<file path="src/rtl/revaluate_line_store.sv">
// Line store for the revaluate controller. It holds one block of input lines loaded from
// upstream, a separate result array written by the datapath, and streams the results back out.
module revaluate_line_store #(
  parameter int DATA_W = 25,
  parameter int DEPTH  = 64,
  parameter int IDX_W  = 6
) (
  input  logic              clk,
  input  logic              rst,
  input  logic              load_start,
  input  logic [DATA_W-1:0] in_data,
  input  logic              in_valid,
  output logic              in_ready,
  output logic              loaded,
  input  logic [IDX_W-1:0]  line_index,
  input  logic              rd_en,
  output logic [DATA_W-1:0] rd_data,
  output logic              rd_valid,
  input  logic              wr_en,
  input  logic [DATA_W-1:0] wr_data,
  input  logic              drain_start,
  output logic [DATA_W-1:0] out_data,
  output logic              out_valid,
  input  logic              out_ready,
  output logic              out_last,
  output logic              busy
);

  // state | meaning
  // IDLE  | no block resident, waiting for load_start
  // LOAD  | accepting upstream words into the input array
  // READY | block resident, indexed reads and result writes served
  // DRAIN | streaming the result array out in index order

  localparam int CNT_W = IDX_W + 1;
  localparam logic [CNT_W-1:0] LAST = CNT_W'(DEPTH - 1);

  typedef enum logic [1:0] {IDLE, LOAD, READY, DRAIN} state_t;

  state_t            state;
  logic [CNT_W-1:0]  load_cnt;
  logic [CNT_W-1:0]  drain_cnt;
  logic [CNT_W-1:0]  drain_cnt_nxt;
  logic              idx_ok;

  logic [DATA_W-1:0] in_mem  [DEPTH];
  logic [DATA_W-1:0] res_mem [DEPTH];

  assign drain_cnt_nxt = drain_cnt + 1'b1;

  // Only a block smaller than the index space can see an out-of-range line_index.
  generate
    if (DEPTH < (2 ** IDX_W)) begin : g_idx_chk
      assign idx_ok = (line_index < IDX_W'(DEPTH));
    end else begin : g_idx_full
      assign idx_ok = 1'b1;
    end
  endgenerate

  // Storage is deliberately left out of reset; writes are still blocked while rst is high.
  always_ff @(posedge clk) begin
    if (!rst && state == LOAD && in_valid && in_ready)
      in_mem[load_cnt[IDX_W-1:0]] <= in_data;
    if (!rst && state == READY && wr_en && idx_ok)
      res_mem[line_index] <= wr_data;
  end

  always_ff @(posedge clk) begin
    if (rst) begin
      state     <= IDLE;
      load_cnt  <= '0;
      drain_cnt <= '0;
      in_ready  <= 1'b0;
      loaded    <= 1'b0;
      rd_data   <= '0;
      rd_valid  <= 1'b0;
      out_data  <= '0;
      out_valid <= 1'b0;
      out_last  <= 1'b0;
      busy      <= 1'b0;
    end else begin
      rd_valid <= 1'b0;
      case (state)
        IDLE: begin
          if (load_start) begin
            state    <= LOAD;
            load_cnt <= '0;
            in_ready <= 1'b1;
            busy     <= 1'b1;
          end
        end

        LOAD: begin
          if (in_valid && in_ready) begin
            load_cnt <= load_cnt + 1'b1;
            if (load_cnt == LAST) begin
              state    <= READY;
              in_ready <= 1'b0;
              busy     <= 1'b0;
              loaded   <= 1'b1;
            end
          end
        end

        READY: begin
          if (rd_en) begin
            rd_valid <= 1'b1;
            rd_data  <= idx_ok ? in_mem[line_index] : '0;
          end
          // A reload takes priority over a drain request in the same cycle.
          if (load_start) begin
            state    <= LOAD;
            load_cnt <= '0;
            in_ready <= 1'b1;
            busy     <= 1'b1;
            loaded   <= 1'b0;
          end else if (drain_start) begin
            state     <= DRAIN;
            drain_cnt <= '0;
            busy      <= 1'b1;
          end
        end

        DRAIN: begin
          if (!out_valid) begin
            out_data  <= res_mem[drain_cnt[IDX_W-1:0]];
            out_valid <= 1'b1;
            out_last  <= (drain_cnt == LAST);
          end else if (out_ready) begin
            if (out_last) begin
              state     <= READY;
              out_valid <= 1'b0;
              out_last  <= 1'b0;
              busy      <= 1'b0;
            end else begin
              // Present the next word straight away so a held out_ready sees no bubble.
              drain_cnt <= drain_cnt_nxt;
              out_data  <= res_mem[drain_cnt_nxt[IDX_W-1:0]];
              out_last  <= (drain_cnt_nxt == LAST);
            end
          end
        end

        default: state <= IDLE;
      endcase
    end
  end

endmodule

</file>
<file path="config.mk">
export PLATFORM = ihp-sg13g2
export DESIGN_NAME = revaluate_line_store
export DESIGN_NICKNAME = d
export VERILOG_FILES = /design/src/rtl/revaluate_line_store.sv
export SDC_FILE = /design/constraint.sdc
export NUM_CORES = 2
export LEC_CHECK = 0
export ABC_AREA = 1
export BUFFER_PORTS_ARGS = -buffer_cell sg13g2_buf_2
export CAP_MARGIN = 20
export CELL_PAD_IN_SITES_DETAIL_PLACEMENT = 0
export CELL_PAD_IN_SITES_GLOBAL_PLACEMENT = 2
export CORE_MARGIN = 30
export CORE_UTILIZATION = 47
export CTS_CLUSTER_DIAMETER = 200
export DETAILED_ROUTE_END_ITERATION = 10
export PLACE_DENSITY_LB_ADDON = 0.1
export RECOVER_POWER = 100
export SETUP_SLACK_MARGIN = 0.4
export SLEW_MARGIN = 20
export SYNTH_ARGS = -nofsm -noshare
export SYNTH_HDL_FRONTEND = slang
export SYNTH_SLANG_ARGS = --single-unit
</file>
<file path="constraint.sdc">
create_clock -name clk -period 4 [get_ports clk]
set_input_delay 1 -clock clk [delete_from_list [all_inputs] [get_ports clk]]
set_output_delay 1 -clock clk [all_outputs]
set_load 0.02 [all_outputs]
</file>
Yosys cells after proc, flatten, opt, wreduce, memory -nomap -nowiden
Memories as Yosys holds them, arrays and structs flattened. A register that Yosys moved wholly into a read port is not among the register bits.
Cells that the tools add are included.
{"block": "word_totals", "regBits": 47, "romBits": 0, "out_inout_bits": 56, "mem_count": 2, "input_bits": 64, "latch_bits": 0, "ram_bits": 3200}
{"memory": "in_mem", "depth": 64, "width": 25, "read_ports": 1, "rd_ports_with_merged_regs": 1, "write_ports": 1, "line_no": "46", "source": "logic [DATA_W-1:0] in_mem [DEPTH];"}
{"memory": "res_mem", "depth": 64, "width": 25, "read_ports": 2, "rd_ports_with_merged_regs": 1, "write_ports": 1, "line_no": "47", "source": "logic [DATA_W-1:0] res_mem [DEPTH];"}
{"block": "classes", "magnitude_cmp": 0, "eq_ne": 20, "n_mul": 0, "bitwise": 1, "muxes": 48, "addsub": 2, "shifts": 0, "n_reduce_logical": 21, "n_div": 0}
{"op": "25-bit two-way mux", "n": 3}
{"op": "7-bit two-way mux", "n": 7}
{"op": "7-bit case mux with 2 select lines", "n": 2}
{"op": "1-bit two-way mux", "n": 22}
{"op": "7-bit by 6-bit equality test with 1-bit output, second input constant", "n": 3}
{"op": "2-bit != test, second input constant", "n": 9}
{"op": "2-bit two-way mux", "n": 8}
{"op": "7-bit by 1-bit adder with 7-bit output, second input constant", "n": 2}
{"op": "6-bit two-way mux", "n": 2}
{"op": "2-bit by 1-bit != test with 1-bit output, second input constant", "n": 4}
{"op": "2-bit case mux with 4 select lines", "n": 1}
{"op": "4-bit AND reduction", "n": 2}
{"op": "7-bit AND reduction", "n": 1}
{"op": "1-bit logical AND", "n": 6}
{"op": "3-bit AND reduction", "n": 2}
{"op": "6-bit AND reduction", "n": 1}
{"op": "2-bit nonzero test", "n": 3}
{"op": "2-bit equality test, second input constant", "n": 2}
{"op": "1-bit case mux with 2 select lines", "n": 2}
{"op": "1-bit case mux with 4 select lines", "n": 1}
{"op": "2-bit AND reduction", "n": 2}
{"op": "2-bit OR reduction", "n": 2}
{"op": "3-bit != test, second input constant", "n": 1}
{"op": "2-bit by 1-bit equality test with 1-bit output, second input constant", "n": 1}
{"op": "other kinds (3)", "n": 3}

Logic depth before layout (Yosys ltp)
{"block": "depth", "depth_word": 7, "mapped_depth": 20, "mapped_depth_nobuf": 16}

Least setup slack after synthesis
OpenSTA, ideal clock, no wires.
{"block": "synth_path", "kind": "input-to-reg", "start": "input port line_index[1]", "end": "register rd_data[23], read port of in_mem", "t_arrival_ns": 1.976, "slack_ns": 1.899, "setup_time_ns": 0.125, "path_stages": 12, "cell_sequence": "buf_4 > nand3_1 > buf_8 > inv_1 > buf_4 > buf_8 > buf_8 > buf_4 > a22oi_1 > nand4_1 > a221oi_1 > a21oi_1"}
{"item": "start: declaration", "line_no": "15", "source": "input logic [IDX_W-1:0] line_index,"}
{"item": "end: declaration", "line_no": "17", "source": "output logic [DATA_W-1:0] rd_data,"}

==> out/results.ini <==
[run_status]
status=complete, but fails checks
violations=max-fanout violations

[global_route]
grt_pass1_wl_um=1310000
grt_pass1_vias=151054
track_usage=0.148
grt_max_degree=17
grt_overflow=0
grt_antenna_before_repair=51

[timing]
hold_violations=0
rsz0062_at_grt=no
setup_ws_ps=353
setup-tns-final_ps=0
fin_worst_skew_ps=30.4
setup_viol=0
fin_crit_ps=3650
fin_crit_sh=0.912
fanout_violations=4
report.final.slew_viol_count=0
worstMarginPinSlew_ps=1200
maxSlewHeadroom=0.520
max_freq_mhz=274
hold-worst-slack_ps=284

[cts]
cts_hold_buf=0
cts.clk_slew.worst_paths_ps=30
cts-resized-gates=0
htreeDepth=6
clk_root_buffer_cell=buf_16
cts_made_buffers=479
clock_latency_ps=540
cts.sink_count=3277
cts_setup_buffers=0
clockBufferDepth=4
cts_tree=done

[critical_path]
critPathMostFrequentCell=buf_1
reg2regPathDepth=14
crit_arrival_ps=4040
slowest_delay_ps=510
reg2reg_from=drain_cnt[0]
cp-end-kind=flip-flop
critical-path-top-delay-family=buffers and inverters
cp-startpoint=line_index[0]
worstPathRequired_ps=4390
path_class=primary input to flip-flop
path_cells=buf_1, inv_1, nor3_1, buf_1, buf_1, buf_1, a22oi_1, and2_1, a21oi_1, nor3_1, a21oi_1
crit_buf_inv=5
r2r_slack_ps=480
crit_fanout=8
endpoint=rd_data[7]
r2r_end=out_data[16]
cp_slowest_cell=nor3_1
cp_num_cells=11
start_kind=primary input

[placement]
dp_slack_ps=233
placed_cell_area_sq_um=335000
gp_congestion=0.511
hpwl_um=742000
port_buffers=119

[synthesis]
yosys-top-cells-count=nand2_1 (4683), o21ai_1 (3675), dfrbpq_1 (3277)
syn_avg_cell_area_sq_um=16.2
synth.distinct_cells=36
yosys_warnings=1
synthCells=19990
synth_ff_type=dfrbpq_1
yosys.area.top_type_share=0.496
yosys-top-cells-area=dfrbpq_1 (50%), nand2_1 (10%), o21ai_1 (10%)
synth-seq-cells=3277
synthDominantAreaCellType=dfrbpq_1
syn_area_sq_um=324000
yosysMostFrequentCell=nand2_1
synth_sequential_area_ratio=0.496

[die]
taps=0
die_area_sq_um=792000
ios=120
core_area_sq_um=687000
die_x_um=890
initial_core_util=0.472
core.rowCount=219
fp.dieH_um=890

[detailed_routing]
drc=0
vias=158572
totalWireLength_um=950000
drt_iter0_drc=12463
ant_nets=0
vias_per_cell=6.37
wl_per_cell_um=38.2
dr.pass1.iters=5

[flow_run]
max_cap_viol_count=0

[min_path]
hp-class=flip-flop to flip-flop

[layout]
fin_area_sq_um=357000
drive_gt1_frac=0.0649
area_delta_synth_final_pct=10.1
nNetsFinal=24891

[power]
p_total_mw=75.9
ir_drop_mv=29.2
p_leak_nw=22100
powerDensity_nw_per_um2=213

worst min-delay path by stage:
stage / startpoint / to / depth (start not counted)
after detailed placement: in_mem[31][7] / in_mem[31][7] / 2
after floorplan: in_mem[49][10] / in_mem[49][10] / 2
after CTS: in_mem[31][7] / in_mem[31][7] / 2
after global routing: in_mem[45][14] / in_mem[45][14] / 2
after global placement: in_mem[12][13] / in_mem[12][13] / 2
final: res_mem[28][21] / res_mem[28][21] / 2
power breakdown:
part           switching (mW)  internal (mW)
Combinational            1.40          0.315
Clock                    10.5           18.8
Sequential              0.153           44.8
Total                    12.0           63.8
cell usage in the layout, fill, tap and decap left out, types with 3 or more instances in the layout:
cell / Yosys / routed
buf_2: 287 / 251
buf_4: 665 / 33
nor3_1: 109 / 116
a22oi_1: 896 / 896
inv_1: 599 / 601
nor2_2: 37 / 24
tiehi: 1 / 3277
nand2_1: 4683 / 4761
and2_1: 57 / 57
buf_8: 417 / 16
nor2b_2: 12 / 12
nand4_1: 143 / 143
nand3b_1: 86 / 86
nor2_1: 647 / 660
dfrbpq_1: 3277 / 3277
nand3_1: 1678 / 1678
a221oi_1: 32 / 32
inv_8: 3 / 3
o21ai_1: 3675 / 3675
a21oi_1: 471 / 476
nor3_2: 12 / 5
a21oi_2: 58 / 53
inv_4: 6 / 6
nand2b_1: 462 / 462
and4_1: 13 / 13
inv_2: 8 / 6
buf_1: 390 / 2822
a21o_1: 3 / 3
buf_16: 282 / 517
nor4_1: 12 / 12
antennanp: 0 / 14
nor2b_1: 199 / 199
nand2_2: 764 / 686
cells by family (layout without fill, tap and decap cells):
group,count (synthesis),in the layout,share of synthesized area
compound gates,5135,5135,0.150
xor+xnor,3,3,0.000134
buf+inv,2657,4255,0.127
flops,3277,3277,0.496
other cells,1,3291,0.0000224
simple gates,8917,8917,0.227
worst register-to-register path, delay by kind of cell (launching register included):
family | cells | stage delay [ps]
AND/OR/NAND/NOR | 9 | 1970
flip-flops | 1 | 290
buffers and inverters | 4 | 1110
AO/OA/AOI/OAI | 1 | 60
metal layers:
metal	global-route usage	up-vias	wire, um
Metal5	0.000101	-	1250
Metal2	0.356	76386	465000
Metal3	0.234	6015	413000
Metal1	-	76058	-
Metal4	0.0120	113	70300
area by class of cell:
type	instances	area [sq um]
antenna	14	76.2
timing repair buffer	3121	23600
tie	3277	23800
inverter	616	3430
fill	40079	330000
multi-input combinational	14055	122000
sequential	3277	161000
clock buffer	518	23500
state kept, by name, indices dropped and copies added, names as in the netlist, named ones only:
name and count:
in_mem 1600, out_last 1, rd_valid 1, res_mem 1600
drain_cnt 7, rd_data 25, state 2, out_data 25
in_ready 1, loaded 1, load_cnt 7, out_valid 1
metrics by stage:
| stage | std cells | util |
|---|---|---|
| after floorplan | 23266 | - |
| after CTS | 24864 | 0.521 |
| final | 24878 | 0.519 |
| after global placement | 24346 | 0.487 |
| after detailed placement | 24346 | 0.487 |
| after global routing | 24865 | 0.519 |
Note: power is estimated with default switching activity, not from simulation.
